--- src/rtl/bus_dma.sv ---
// Byte-copy / fill DMA master for the 24-bit console memory bus.
// CPU programs it through a 16-entry register window; it arbitrates for the bus by request/grant.
module bus_dma #(
  parameter int LEN_WIDTH = 16
) (
  input  logic        clk,
  input  logic        reset,
  input  logic        cfg_write,
  input  logic [3:0]  cfg_address,
  input  logic [7:0]  cfg_data_in,
  output logic [7:0]  cfg_data_out,
  output logic        bus_request,
  input  logic        bus_grant,
  output logic [23:0] address,
  output logic [7:0]  data_out,
  input  logic [7:0]  data_in,
  output logic        bus_enable,
  output logic        write_enable,
  input  logic        bus_halt,
  output logic        busy,
  output logic        done
);

  typedef enum logic [2:0] {IDLE, REQ, READ, WRITE, FINISH} state_t;

  state_t               state;
  logic [23:0]          src, dst;
  logic [LEN_WIDTH-1:0] len;
  logic [15:0]          len16;
  logic [7:0]           fill;
  logic                 fill_mode, done_flag;
  logic                 ctrl_wr, cfg_open;

  assign len16    = 16'(len);
  assign ctrl_wr  = cfg_write && (cfg_address == 4'd8);
  assign cfg_open = cfg_write && !busy;

  always_comb begin
    cfg_data_out = 8'h00;
    case (cfg_address)
      4'd0:    cfg_data_out = src[7:0];
      4'd1:    cfg_data_out = src[15:8];
      4'd2:    cfg_data_out = src[23:16];
      4'd3:    cfg_data_out = dst[7:0];
      4'd4:    cfg_data_out = dst[15:8];
      4'd5:    cfg_data_out = dst[23:16];
      4'd6:    cfg_data_out = len16[7:0];
      4'd7:    cfg_data_out = len16[15:8];
      4'd8:    cfg_data_out = {6'b0, done_flag, busy};
      4'd9:    cfg_data_out = fill;
      default: cfg_data_out = 8'h00;
    endcase
  end

  always_ff @(posedge clk or posedge reset) begin
    if (reset) begin
      state        <= IDLE;
      src          <= '0;
      dst          <= '0;
      len          <= '0;
      fill         <= '0;
      fill_mode    <= 1'b0;
      done_flag    <= 1'b0;
      bus_request  <= 1'b0;
      bus_enable   <= 1'b0;
      write_enable <= 1'b0;
      busy         <= 1'b0;
      done         <= 1'b0;
      address      <= '0;
      data_out     <= '0;
    end else begin
      done <= 1'b0;
      // Counters are only writable from the CPU while the engine is not running.
      if (cfg_open) begin
        case (cfg_address)
          4'd0:    src[7:0]   <= cfg_data_in;
          4'd1:    src[15:8]  <= cfg_data_in;
          4'd2:    src[23:16] <= cfg_data_in;
          4'd3:    dst[7:0]   <= cfg_data_in;
          4'd4:    dst[15:8]  <= cfg_data_in;
          4'd5:    dst[23:16] <= cfg_data_in;
          4'd6:    len <= LEN_WIDTH'({len16[15:8], cfg_data_in});
          4'd7:    len <= LEN_WIDTH'({cfg_data_in, len16[7:0]});
          4'd9:    fill <= cfg_data_in;
          default: ;
        endcase
      end

      if (ctrl_wr && cfg_data_in[7] && busy) begin
        state        <= FINISH;
        bus_request  <= 1'b0;
        bus_enable   <= 1'b0;
        write_enable <= 1'b0;
        busy         <= 1'b0;
        done         <= 1'b1;
        done_flag    <= 1'b1;
      end else begin
        case (state)
          IDLE: begin
            if (ctrl_wr && cfg_data_in[0]) begin
              fill_mode <= cfg_data_in[1];
              if (len != '0) begin
                state       <= REQ;
                bus_request <= 1'b1;
                busy        <= 1'b1;
                done_flag   <= 1'b0;
              end else begin
                state     <= FINISH;
                done      <= 1'b1;
                done_flag <= 1'b1;
              end
            end
          end
          REQ: begin
            if (bus_grant) begin
              bus_enable <= 1'b1;
              if (fill_mode) begin
                state        <= WRITE;
                address      <= dst;
                data_out     <= fill;
                write_enable <= 1'b1;
              end else begin
                state        <= READ;
                address      <= src;
                write_enable <= 1'b0;
              end
            end
          end
          // An access completes only on an edge where it was visible, granted and not halted.
          READ: begin
            if (!bus_grant) begin
              bus_enable <= 1'b0;
            end else if (!bus_enable) begin
              bus_enable <= 1'b1;
            end else if (!bus_halt) begin
              state        <= WRITE;
              data_out     <= data_in;
              address      <= dst;
              write_enable <= 1'b1;
            end
          end
          WRITE: begin
            if (!bus_grant) begin
              bus_enable   <= 1'b0;
              write_enable <= 1'b0;
            end else if (!bus_enable) begin
              bus_enable   <= 1'b1;
              write_enable <= 1'b1;
            end else if (!bus_halt) begin
              dst <= dst + 24'd1;
              len <= len - LEN_WIDTH'(1);
              if (!fill_mode) src <= src + 24'd1;
              if (len == LEN_WIDTH'(1)) begin
                state        <= FINISH;
                bus_request  <= 1'b0;
                bus_enable   <= 1'b0;
                write_enable <= 1'b0;
                busy         <= 1'b0;
                done         <= 1'b1;
                done_flag    <= 1'b1;
              end else if (fill_mode) begin
                address <= dst + 24'd1;
              end else begin
                state        <= READ;
                address      <= src + 24'd1;
                write_enable <= 1'b0;
              end
            end
          end
          FINISH:  state <= IDLE;
          default: state <= IDLE;
        endcase
      end
    end
  end

endmodule

--- config.mk ---
export PLATFORM = ihp-sg13g2
export DESIGN_NAME = bus_dma
export DESIGN_NICKNAME = d
export VERILOG_FILES = /design/src/rtl/bus_dma.sv
export SDC_FILE = /design/constraint.sdc
export NUM_CORES = 1
export LEC_CHECK = 0
export BUFFER_PORTS_ARGS = -buffer_cell sg13g2_buf_4
export CAP_MARGIN = 0
export CORE_MARGIN = 25
export CORE_UTILIZATION = 29
export DETAILED_ROUTE_END_ITERATION = 7
export HOLD_SLACK_MARGIN = 0.08
export PLACE_DENSITY = 0.4
export SYNTH_ARGS = -nofsm -noshare
export SYNTH_HDL_FRONTEND = slang
export SYNTH_SLANG_ARGS = --single-unit
--- constraint.sdc ---
create_clock -name clk -period 4.3 [get_ports clk]
set_input_delay 0.43 -clock clk [delete_from_list [all_inputs] [get_ports clk]]
set_output_delay 0.43 -clock clk [all_outputs]
set_load 0.005 [all_outputs]
; Word-level counts from Yosys, hierarchy flattened
; Index checks and enable logic that the tools add are counted.
[totals]
register_bits = 113
in_bits = 25
out_inout_bits = 45
[classes]
add_sub_neg = 3
n_eq_ne = 35
n_mux = 101
bitwise_logic = 1
n_reduce_logical = 22
[op_table]
columns = operator, count
row1 = two-way mux 24 bit, 23
row2 = two-way mux 16 bit, 6
row3 = two-way mux 8 bit, 11
row4 = one-hot mux 8 bit (10 select lines), 1
row5 = one-hot mux 24 bit (3 select lines), 1
row6 = "adder 24 x 1 -> 24 bit, second input constant", 2
row7 = two-way mux 1 bit, 39
row8 = two-way mux 3 bit, 12
row9 = one-hot mux 16 bit (2 select lines), 1
row10 = "!= test 3 bit, second input constant", 10
row11 = AND reduction 7 bit, 3
row12 = "!= test 2 bit, second input constant", 9
row13 = "equality test 16 x 1 -> 1 bit, second input constant", 1
row14 = "equality test 4 x 3 -> 1 bit, second input constant", 4
row15 = one-hot mux 8 bit (2 select lines), 1
row16 = nonzero test 16 bit, 1
row17 = "subtractor 16 x 1 -> 16 bit, second input constant", 1
row18 = one-hot mux 3 bit (4 select lines), 1
row19 = AND reduction 10 bit, 1
row20 = AND reduction 9 bit, 1
row21 = "equality test 4 x 2 -> 1 bit, second input constant", 2
row22 = "equality test 4 bit, second input constant", 2
row23 = "equality test 3 x 2 -> 1 bit, second input constant", 2
row24 = "!= test 6 bit, second input constant", 1
row25 = other kinds (17), 26

; Depth between registers and ports, before layout
; Gate-level depths: netlist (run 1).
[depth]
word_depth = 9
depth_mapped = 11
depth_no_buf = 6

; Worst setup path before layout (run 1)
; OpenSTA, ideal clock, no wires.
[synth_path]
path_kind = input-to-reg
from = in cfg_address[1]
to = reg dst[0]
setup_ns = 0.122
arrival_time_ns = 1.553
t_required_ns = 4.178
setup_slack_ns = 2.625
cell_stages = 11
path_cell_list = buf_1 -> nor2_1 -> nand4_1 -> buf_4 -> nand3_1 -> buf_2 -> buf_4 -> buf_2 -> buf_2 -> nand4_1 -> nand3_1
[synth_between]
elab_chain_len = 8
elab_cells_between_ends = 12
cone_classes = eq/ne: 2 / mux: 7 / reduce/logical: 3
[synth_rtl]
columns = item, line_no
row1 = start: declaration, 9  ; input logic [3:0] cfg_address,
row2 = equality test 4 x 2 -> 1 bit, 75  ; case (cfg_address)
row3 = two-way mux 8 bit, 75
row4 = two-way mux 24 bit, 74  ; if (cfg_open) begin
row5 = two-way mux 24 bit, 149  ; end else if (!bus_halt) begin
row6 = two-way mux 24 bit, 146  ; end else if (!bus_enable) begin
row7 = two-way mux 24 bit, 143  ; if (!bus_grant) begin
row8 = two-way mux 24 bit, 98  ; case (state)
row9 = two-way mux 24 bit *, 89  ; if (ctrl_wr && cfg_data_in[7] && busy) begin
row10 = end signal: assignment, 79  ; 4'd3: dst[7:0] <= cfg_data_in;
row11 = end signal: assignment, 150  ; dst <= dst + 24'd1;
row12 = end: declaration, 27  ; logic [23:0] src, dst;
; Every way passes the cells marked *; elsewhere a longest branch is shown, timed or not.
; A chain may end at the register's enable or synchronous reset.

; Worst setup path after layout (run 1)
[layout_path]
from = reg state[2]
to = reg src[20]
[layout_between]
elab_chain_len = 3
[layout_rtl]
columns = item, line_no
row1 = start: declaration, 26  ; state_t state;
row2 = start signal: assignment, 57  ; state <= IDLE;
row3 = start signal: assignment, 90  ; state <= FINISH;
row4 = start signal: assignment, 103  ; state <= REQ;
row5 = equality test 3 x 2 -> 1 bit, 98
row6 = two-way mux 24 bit, 98
row7 = two-way mux 24 bit, 89
row8 = end signal: assignment, 78  ; 4'd2: src[23:16] <= cfg_data_in;
row9 = end signal: assignment, 152  ; if (!fill_mode) src <= src + 24'd1;
row10 = end: declaration, 27
; Every way passes these cells.

==> results of run 1 <==
-- layer usage --
metal,track usage (%),vias to the layer above,share of wire [%]
Metal1,-,3885,-
Metal2,18.5,3948,47
Metal3,14.6,216,49
Metal4,0.273,5,3.6
Metal5,0,-,0.11
-- sequential cells by signal (all words and copies together) (netlist names), 3 cells and up --
| name | flops |
|---|---|
| address | 24 |
| data_out | 8 |
| dst | 24 |
| len | 16 |
| src | 24 |
| state | 3 |
| fill | 8 |
-- layout make-up --
type | count | area share (%)
clock buffers | 49 | 9.11
multi-input cells | 712 | 45.0
clock inverters | 15 | 0.495
repair buffers | 152 | 9.73
inverters | 65 | 2.14
flip-flops and latches | 113 | 33.5
-- cell families after synthesis --
group | count (synthesis)
simple gates | 385
xor+xnor | 27
flops | 113
buf+inv | 189
mux | 33
compound gates | 267
-- power by group through the flow --
stage	Combinational, W	Clock, W	Sequential, W
6_report	0.00185	0.00158	0.00247
3_5_place_dp	0.00186	0	0.00248
3_3_place_gp	0.00187	0	0.00249
5_1_grt	0.00207	0.00165	0.00253
2_1_floorplan	0.00143	0	0.00217
4_1_cts	0.00186	0.00159	0.00247
-- worst max-delay path by stage --
stage / startpoint / depth (start not counted) / endpoint
finish: state[2]$_DFFE_PP0P_ / 9 / src[20]$_DFF_PP0_
global route: dst[3]$_DFF_PP0_ / 6 / address[23]$_DFFE_PP0P_
CTS: dst[3]$_DFF_PP0_ / 6 / address[23]$_DFFE_PP0P_
floorplan: reset / 1 / address[0]$_DFFE_PP0P_
global placement: cfg_address[3] / 9 / src[16]$_DFF_PP0_
detailed placement: cfg_address[3] / 9 / src[16]$_DFF_PP0_
-- stage by stage --
step / hold slack, ns / power (W) / utilization [%] / instances / setup WS [ns]
after global routing: 0.272 / 0.00625 / 33.9 / 1106 / 1.74
final: 0.275 / 0.00590 / 33.9 / 1106 / 1.98
after detailed placement: 0.282 / 0.00434 / 30.6 / 1042 / 1.80
after CTS: 0.249 / 0.00593 / 33.9 / 1106 / 1.99
after global placement: 0.285 / 0.00436 / 30.6 / 1042 / 1.81
after floorplan: 0.270 / 0.00360 / - / 1014 / 1.72
-- synthesized netlist by cell type --
cell type,count
or4_1,5
nor3_2,6
or3_1,3
a21oi_1,53
nor2_2,3
nand2_2,1
a221oi_1,62
a21o_1,10
buf_4,6
nor3_1,42
dfrbpq_1,113
and2_1,34
nor4_2,5
nand2_1,76
nand2b_1,24
and3_1,5
nor4_1,11
buf_2,33
nor2_1,74
nand4_1,30
or2_1,3
nand3b_1,8
xor2_1,3
buf_8,6
buf_1,79
nor2b_1,9
mux2_1,33
nand3_1,40
xnor2_1,24
and4_1,6
o21ai_1,79
inv_1,65
a22oi_1,63
-- worst max-delay path: stages (launching register included) --
cell and delay (ns):
dfrbpq_1 0.22, nand3b_1 0.41, nand2b_1 0.34, nor3_2 0.27
buf_1 0.20, buf_1 0.19, buf_1 0.21, nor2_2 0.14
nor3_1 0.13, a221oi_1 0.05
==> qor.yml, run 1 <==
synthesis:
  synthSimpleGateAreaFrac_pct: 24.5
  synth_cell_type_count: 33
  muxShareOfSynthArea_pct: 4.15
  synth_top_area_share_pct: 38.4
  ys_top_cells_by_area: "dfrbpq_1 38%, a221oi_1 6.2%, o21ai_1 5.0%"
  synth_area_per_cell_um2: 14.2
  yosysSeqAreaShare_pct: 38.4
  synth_fp_nets: 1039
  ys_warn_count: 1
  synth-compound-area-share_pct: 20.2
  syn_inst: 1014
  synth_comb_area_leader: "simple AND/OR/NAND/NOR gates"
  synth_area_mm2: 0.0144
  synth_xor_area_share_pct: 2.72
  synth_top_area_cell: "dfrbpq_1"
  ys_ff_latch: 113
sta:
  finalHoldViolCount: 0
  worst_slew_pin_slew_ns: 0.867
  slew_viol_final: 0
  drv_fanout: 1
  rsz0062_at_grt: "false"
  timing.setup.tns_ns: 0
  fin_skew_ns: 0.00767
  fin_crit_ns: 2.32
  slew_headroom_pct: 65.4
  setup_viol: 0
  timing.fmax_ghz: 0.430
  period_share_pct: 54.0
routing:
  viasPerCell: 7.28
  drc: 0
  antenna_left: 0
  wl_metal2_um: 21700
  vias: 8054
  drt_iter0_markers: 527
  finalWirelength_um: 46300
  routedWlPerCell_um: 41.8
  dr.pass1.iters: 4
  wl_metal4_um: 1690
  route.metal3.wl_um: 22800
status:
  violations: "max-fanout violations"
  status: "finished, violations left"
clocking:
  cts_tree: "done"
  cts.sinks: 113
  clk_latency_ns: 0.38
  htree_levels: 5
  path_clk_slew_ns: 0.03
  cts_setup_buffers: 0
  cts_buffer_depth: 3
  numCtsBuffers: 49
  cts-resized-gates: 0
  clockRootBuffer: "buf_8"
  cts.hold.buffers_added: 0
hold_path:
  hold_path_depth: 3
  worstHoldPathType: "in2reg"
  min_from: "cfg_data_in[6]"
  whs_endpoint: "src[14]$_DFF_PP0_"
critical_path:
  criticalPathCategory: "reg2reg"
  cp-start-kind: "register"
  rr_worst_depth: 9
  r2r_end: "src[20]$_DFF_PP0_"
  reg2reg_slack_ns: 1.98
  reg2reg_from: "state[2]$_DFFE_PP0P_"
  cp_max_fo: 8
  critical_path_required_ns: 4.53
  endpoint_kind: "register"
  arrival_ns: 2.55
finish:
  layout.area.seq_mm2: 0.00554
  final_nets: 1118
  insertedDiodeCount: 0
  final_common_cell: "dfrbpq_1"
  syn_to_final_growth_pct: 14.5
  multiInputGateArea_mm2: 0.00743
  final_cell_mix: "113 x dfrbpq_1, 82 x buf_1, 80 x inv_1"
  final_layout_size_suffix_gt1_share_pct: 12.1
  nFillCells: 3245
  design_area_mm2: 0.0165
placement:
  placed_area_mm2: 0.0149
  hpwl_um: 35900
  io_buffer_count: 69
  routabilityCongestion: 0.490
global_route:
  grt_pass1_wl_um: 66900
  grt_start_max_net_pins: 17
  overflow: 0
  grt_pass1_vias: 8244
  antenna_found_initial: 0
  track_usage_pct: 8.23
pwr:
  p_switching_w: 0.00196
  cellInternalPower_w: 0.00394
  ir_worst_vdd_v: 0.00402
  pwr-share-comb_pct: 31.3
  netSwitchingFraction_pct: 33.2
  p_per_area_mw_per_mm2: 357
  p_leak_nw: 2090
  seq_power_share_pct: 41.9
  p_clk_share_pct: 26.8
floorplan:
  io-pin-count: 70
  die_h_um: 273
  core-area_mm2: 0.0487
  die_x_um: 273
  rows: 58
  initial_utilization_pct: 29.6
  taps: 0
  die_area_mm2: 0.0745
run:
  cap_viol_max_count: 0
Power figures use the tool's default switching activity.
==> run 2: changes to the inputs <==
ABC_AREA = 1   (was default)
PLACE_DENSITY = 0.42   (was 0.4)
clock period = 2.1 ns   (was 4.3 ns; I/O delays follow)
==> run 2 against run 1 <==
Against the previous run:
- the flow still finishes with violations (max-fanout violations)
- clock power grew 110%
- non-clock buffer count up 53
- register-to-register slack got worse by 1.8 ns
- core utilization grew 2.6 points
- sequential power rose by 100%
- first-iteration DRC count fell by 15%
- critical endpoint is now address[21]$_DFFE_PP0P_
- largest cell class unchanged
==> qor.yml, run 2 <==
sta:
  timing.fmax_ghz: 0.514  # +19%
  drv_fanout: 1  # unchanged
  timing.setup.tns_ns: 0  # unchanged
  setup_viol: 0  # unchanged
  finalHoldViolCount: 0  # unchanged
  layout_setup_ws_ns: 0.153  # -1.82 ns
  hold_slack_ns: 0.114  # -0.161 ns
  fin_crit_ns: 1.95  # -0.377 ns
  period_share_pct: 92.7  # +39 points
  worst_slew_pin_slew_ns: 0.448  # -0.419 ns
  slew_viol_final: 0  # unchanged
  slew_headroom_pct: 82.1  # +17 points
  fin_skew_ns: 0.0103  # +0.00267 ns
  rsz0062_at_grt: "false"
global_route:
  grt-busiest-layer: "Metal2"
  antenna_found_initial: 0  # unchanged
  grt_pass1_vias: 7967  # -3.4%
  grt_start_max_net_pins: 17  # unchanged
  metal2_usage_pct: 18.3  # -0.12 points
  use_metal4_pct: 0.299  # +0.026 points
  overflow: 0  # unchanged
  use_metal3_pct: 14.4  # -0.18 points
  track_usage_pct: 8.16  # -0.069 points
  grt_pass1_wl_um: 62000  # -7.4%
pwr:
  power.total_w: 0.0121  # +100%
  p_leak_nw: 1870  # -11%
  ir_worst_vdd_v: 0.0216  # +440%
  p_per_area_mw_per_mm2: 733  # +110%
hold_path:
  worstHoldPathType: "in2reg"
  whs_endpoint: "data_out[7]$_DFFE_PP0P_"
  hold_path_depth: 4  # +1
  min_from: "data_in[7]"
placement:
  dp_slack_ns: 0.0688  # -1.73 ns
  hpwl_um: 34600  # -3.9%
  routabilityCongestion: 0.503  # +2.6%
  dp_cells: 1124  # +7.9%
  io_buffer_count: 69  # unchanged
routing:
  viasPerCell: 6.50  # -11%
  finalWirelength_um: 42700  # -7.7%
  routedWlPerCell_um: 35.5  # -15%
  dr.pass1.iters: 5  # +1
  antenna_left: 0  # unchanged
  vias: 7815  # -3.0%
  drt_iter0_markers: 450  # -15%
  drc: 0  # unchanged
critical_path:
  endpoint_kind: "register"
  arrival_ns: 2.20  # -0.35 ns
  cp_max_fo: 6  # -2
  critical_path_required_ns: 2.35  # -2.18 ns
  reg2reg_from: "src[3]$_DFF_PP0_"
  rr_worst_depth: 16  # +7
  worst_path_most_repeated_cell: "nor3_2"
  r2r_end: "address[21]$_DFFE_PP0P_"
  criticalPathCategory: "reg2reg"
  setup.worst_path.start: "src[3]$_DFF_PP0_"
  reg2reg_slack_ns: 0.15  # -1.82 ns
  path_cells: "inv_1, nor3_2, nand4_1, buf_2, nor3_2, nand3_1, nor3_2, nand3_1, nor3_2, buf_8, nand3_1, nand2_1, nand2_2, nand2_2, nand2b_2, a21oi_2"
  critPathMaxStageDelay_ns: 0.20  # -0.21 ns
  critical-path-slowest-cell: "dfrbpq_1"
  cp-start-kind: "register"
run:
  cap_viol_max_count: 0  # unchanged
floorplan:
  taps: 0  # unchanged
  die_h_um: 264  # -3.4%
  core-area_mm2: 0.0451  # -7.4%
  rows: 56  # -3.4%
  die_area_mm2: 0.0695  # -6.7%
  initial_utilization_pct: 29.4  # -0.24 points
  io-pin-count: 70  # unchanged
  die_x_um: 264  # -3.4%
finish:
  final_common_cell: "inv_1"
  final_nets: 1214  # +8.6%
  multiInputGateArea_mm2: 0.00638  # -14%
  largest_registers: "address x24, dst x24, src x24"
  insertedDiodeCount: 0  # unchanged
  syn_to_final_growth_pct: 24.3
  nFillCells: 3026  # -6.7%
  final_cell_mix: "147 x inv_1, 124 x nor2_1, 123 x nand2_1"
  layout.cells.non_filler: 1202  # +8.7%
  final_layout_size_suffix_gt1_share_pct: 12.2  # +0.11 points
  layout.area.seq_mm2: 0.00554  # unchanged
synthesis:
  synthTopCellsByCount: "133 x inv_1, 124 x nor2_1, 123 x nand2_1"
  syn_inst: 993  # -2.1%
  yosysSeqAreaShare_pct: 41.8  # +3.4 points
  ys_warn_count: 1  # unchanged
  synthMostInstantiatedCell: "inv_1"
  synth_top_area_share_pct: 41.8  # +3.4 points
  synth_top_area_cell: "dfrbpq_1"
  synth_area_mm2: 0.0132  # -8.2%
  ys_top_cells_by_area: "dfrbpq_1 42%, nor2_1 6.8%, nand2_1 6.7%"
  synth_cell_type_count: 27  # -18%
  synth_area_per_cell_um2: 13.3  # -6.2%
  ys_ff_latch: 113  # unchanged
  synth_ff_type: "dfrbpq_1"
  synth_fp_nets: 1018  # -2.0%
clocking:
  cts_buffer_depth: 3  # unchanged
  clk_latency_ns: 0.37  # about the same
  cts_tree: "done"
  cts_setup_buffers: 0  # unchanged
  path_clk_slew_ns: 0.03  # about the same
  cts.sinks: 113  # unchanged
  numCtsBuffers: 49  # unchanged
  htree_levels: 5  # unchanged
  clockRootBuffer: "buf_8"
status:
  status: "finished, violations left"
  violations: "max-fanout violations"
-- run 2: final cells by class --
cell class	instances	area share, %
multi-input cells	687	38.7
clock inverters	15	0.496
inverters	133	4.41
clock buffers	49	9.13
flip-flops and latches	113	33.6
repair buffers	205	13.6
-- run 2: metal layers --
layer / share of wire, % / vias to the layer above / wire length (um)
Metal5: 0.26 / - / 113
Metal2: 47 / 3710 / 20000
Metal4: 4.3 / 6 / 1820
Metal1: - / 3875 / -
Metal3: 49 / 224 / 20800
-- run 2: repair_timing --
action | CTS | global route
endpoints found under the setup margin | 0 | 2
hold endpoints to repair | 22 | 0
gates resized for setup | 0 | 1
hold buffers | 14 | 0
-- run 2: worst max-delay path by stage --
| stage | endpoint | slack, ns |
|---|---|---|
| final | address[21]$_DFFE_PP0P_ | 0.15 |
| after global routing | state[0]$_DFFE_PP0P_ | 0.009 |
| after CTS | src[21]$_DFF_PP0_ | 0.23 |
| after detailed placement | len[7]$_DFF_PP0_ | 0.07 |
| after global placement | len[7]$_DFF_PP0_ | 0.14 |
| after floorplan | address[21]$_DFFE_PP0P_ | 0.11 |
-- run 2: worst max-delay path, delay by kind of cell, from the launching register on --
family	cells	cell delay, ns
buffers and inverters	3	0.32
flip-flops	1	0.20
AND/OR/NAND/NOR	12	1.26
AO/OA/AOI/OAI	1	0.06
-- run 2: power breakdown --
group | internal [W] | switching [W] | total [W]
clock | 0.00228 | 0.000962 | 0.00324
combinational | 0.00163 | 0.00223 | 0.00385
sequential | 0.00429 | 0.000686 | 0.00498
total | 0.00820 | 0.00387 | 0.0121
-- run 2: cell families after synthesis --
kind of cell / count (synthesis) / synth area share (%)
AND/OR/NAND/NOR: 397 / 24.5
buffers and inverters: 193 / 10.1
AO/OA/AOI/OAI: 262 / 20.5
flip-flops: 113 / 41.8
XOR/XNOR: 28 / 3.07
-- run 2: through the flow --
step | instance area [um^2] | util [%]
after floorplan | 13200 | -
after global placement | 14600 | 32.5
after detailed placement | 14600 | 32.5
after CTS | 16500 | 36.5
after global routing | 16500 | 36.5
final | 16500 | 36.5
==> run 3: changes to the inputs <==
BUFFER_PORTS_ARGS = default   (was -buffer_cell sg13g2_buf_4)
DONT_BUFFER_PORTS = 1   (was default)
PLACE_DENSITY = default   (was 0.42)
==> run 3 against run 2 <==
Against the previous run:
- the flow still finishes with violations (max-fanout violations)
- worst setup slack lost 0.069 ns
- die area stayed put
- largest cell class unchanged
- sequential power up 2%
- worst hold slack lost 0.015 ns
- fmax shrank 3.4%
- sequential share of layout area increased by 2.1 points
- global-route usage shrank 0.85 points
- first-iteration DRC count rose by 46%
- critical path depth shrank 1
- via count up 0.99%
- sequential cell count unchanged
==> qor.yml, run 3 (synthesis results as in run 2) <==
floorplan:
  rows: 56  # unchanged
  die_area_mm2: 0.0695  # unchanged
  die_x_um: 264  # unchanged
  taps: 0  # unchanged
  die_h_um: 264  # unchanged
  initial_utilization_pct: 29.4  # unchanged
  core-area_mm2: 0.0451  # unchanged
  io-pin-count: 70  # unchanged
routing:
  dr.pass1.iters: 5  # unchanged
  vias: 7892  # +0.99%
  drc: 0  # unchanged
  drt_iter0_markers: 658  # +46%
  topRoutingLayerUsed: "Metal5"
  viasPerCell: 6.92  # +6.4%
  routedWlPerCell_um: 34.1  # -4.0%
  route.metal3.wl_um: 16700  # -19%
  wl_metal2_um: 17600  # -12%
  finalWirelength_um: 38900  # -8.9%
  antenna_left: 0  # unchanged
  wl_metal4_um: 4320  # +140%
sta:
  slew_viol_final: 0  # unchanged
  period_share_pct: 96.0  # +3.3 points
  drv_fanout: 1  # unchanged
  hold_slack_ns: 0.0990  # -0.0153 ns
  timing.fmax_ghz: 0.496  # -3.4%
  layout_setup_ws_ns: 0.0836  # -0.0694 ns
  rsz0062_at_grt: "true"
  fin_skew_ns: 0.0165  # +0.00612 ns
  finalHoldViolCount: 0  # unchanged
  slew_headroom_pct: 86.0  # +3.9 points
  worst_slew_pin_slew_ns: 0.351  # -0.0972 ns
  fin_crit_ns: 2.02  # +0.0694 ns
  setup_viol: 0  # unchanged
clocking:
  cts.sinks: 113  # unchanged
  htree_levels: 5  # unchanged
  cts_tree: "done"
  path_clk_slew_ns: 0.03  # about the same
  clk_latency_ns: 0.38  # about the same
  clockRootBuffer: "buf_8"
  numCtsBuffers: 49  # unchanged
  cts_buffer_depth: 3  # unchanged
hold_path:
  worstHoldPathType: "in2reg"
pwr:
  p_leak_nw: 1930  # +3.2%
  ir_worst_vdd_v: 0.00852  # -60%
  power.total_w: 0.0114  # -5.7%
  p_per_area_mw_per_mm2: 734  # +0.13%
placement:
  dp_slack_ns: -0.0455  # -0.114 ns
  io_buffer_count: 0  # -100%
  routabilityCongestion: 0.536  # +6.5%
  placed_area_mm2: 0.0134  # -8.8%
  hpwl_um: 30700  # -11%
run:
  cap_viol_max_count: 0  # unchanged
finish:
  post-route-util_pct: 34.4  # -2.1 points
  syn_to_final_growth_pct: 17.1
  final_cell_mix: "145 x inv_1, 123 x nor2_1, 120 x nand2_1"
  final_nets: 1151  # -5.2%
  final_layout_size_suffix_gt1_share_pct: 7.29  # -4.9 points
  design_area_mm2: 0.0155  # -5.8%
  final_common_cell: "inv_1"
  largest_registers: "address x24, dst x24, src x24"
global_route:
  grt_pass1_vias: 7557  # -5.1%
  grt_pass1_wl_um: 56300  # -9.2%
  grt_start_max_net_pins: 17  # unchanged
  overflow: 0  # unchanged
  track_usage_pct: 7.31  # -0.85 points
  antenna_found_initial: 1  # +1
critical_path:
  cp_max_fo: 4  # -2
  critical_path_required_ns: 2.34  # about the same
  endpoint_kind: "register"
  criticalPathCategory: "reg2reg"
  cp-start-kind: "register"
  arrival_ns: 2.26  # +0.06 ns
status:
  violations: "max-fanout violations"
  status: "finished, violations left"
## run 3: cell types whose count changed in the layout (fill, tap and decap cells not counted), sizes merged
cell         before  now
antennanp         0    2
buf             240  172
dlygate4sd3      14   19
## run 3: critical path: stages, from the launching register on
cell and delay, ns:
dfrbpq_2 0.20, nand2_2 0.06, nor3_2 0.11, nand4_1 0.16, buf_2 0.14, nor3_2 0.10
nand3_1 0.16, nor3_2 0.15, nand3_1 0.17, buf_1 0.11, buf_1 0.11, o21ai_1 0.12
nand2_2 0.09, nand2_1 0.04, nand3_1 0.09, a22oi_1 0.08
## run 3: path summary, 6_finish.rpt
path | startpoint | endpoint | slack (ns) | depth (start not counted)
setup / recovery | src[0]$_DFF_PP0_ | address[18]$_DFFE_PP0P_ | 0.08 | 15
hold / removal | cfg_data_in[5] | dst[5]$_DFF_PP0_ | 0.1 | 4
setup reg to reg | src[0]$_DFF_PP0_ | address[18]$_DFFE_PP0P_ | 0.08 | 15
hold reg to reg | fill[0]$_DFFE_PP0P_ | fill[0]$_DFFE_PP0P_ | 0.29 | 2
max in group asynchronous | reset | data_out[2]$_DFFE_PP0P_ | 1.04 | 4
min in group asynchronous | reset | write_enable$_DFFE_PP0P_ | 0.44 | 2
## run 3: repair_timing
item | 4_1_cts | 5_1_grt
setup buffers | 17 | 11
hold endpoints to repair | 43 | 0
setup endpoints to repair | 7 | 25
resized for setup | 0 | 14
pin swaps | 4 | 10
hold buffers | 19 | 0
## run 3: routing by layer
layer,vias to the layer above,GRT usage [%]
Metal5,-,0.105
Metal4,25,1.31
Metal3,478,11.4
Metal2,3639,17.2
Metal1,3750,-
## run 3: stage by stage
stage,TNS (ns),instances
4_1_cts,0,1131
2_1_floorplan,0,993
5_1_grt,-0.155,1141
3_3_place_gp,-0.0103,1031
3_5_place_dp,-0.107,1031
6_report,0,1141
## run 3: final cells by class
class / count / area, um^2
clock inverter: 15 / 81.6
clock buffer: 49 / 1500
antenna: 2 / 10.9
multi-input combinational: 687 / 6400
timing repair buffer: 142 / 1240
fill: 2986 / 29600
sequential: 113 / 5540
inverter: 133 / 729
## run 3: power breakdown
part | total, W | switching [W] | internal [W]
clock | 0.00321 | 0.000932 | 0.00228
combinational | 0.00308 | 0.00195 | 0.00113
sequential | 0.00509 | 0.000790 | 0.00430
total | 0.0114 | 0.00367 | 0.00771
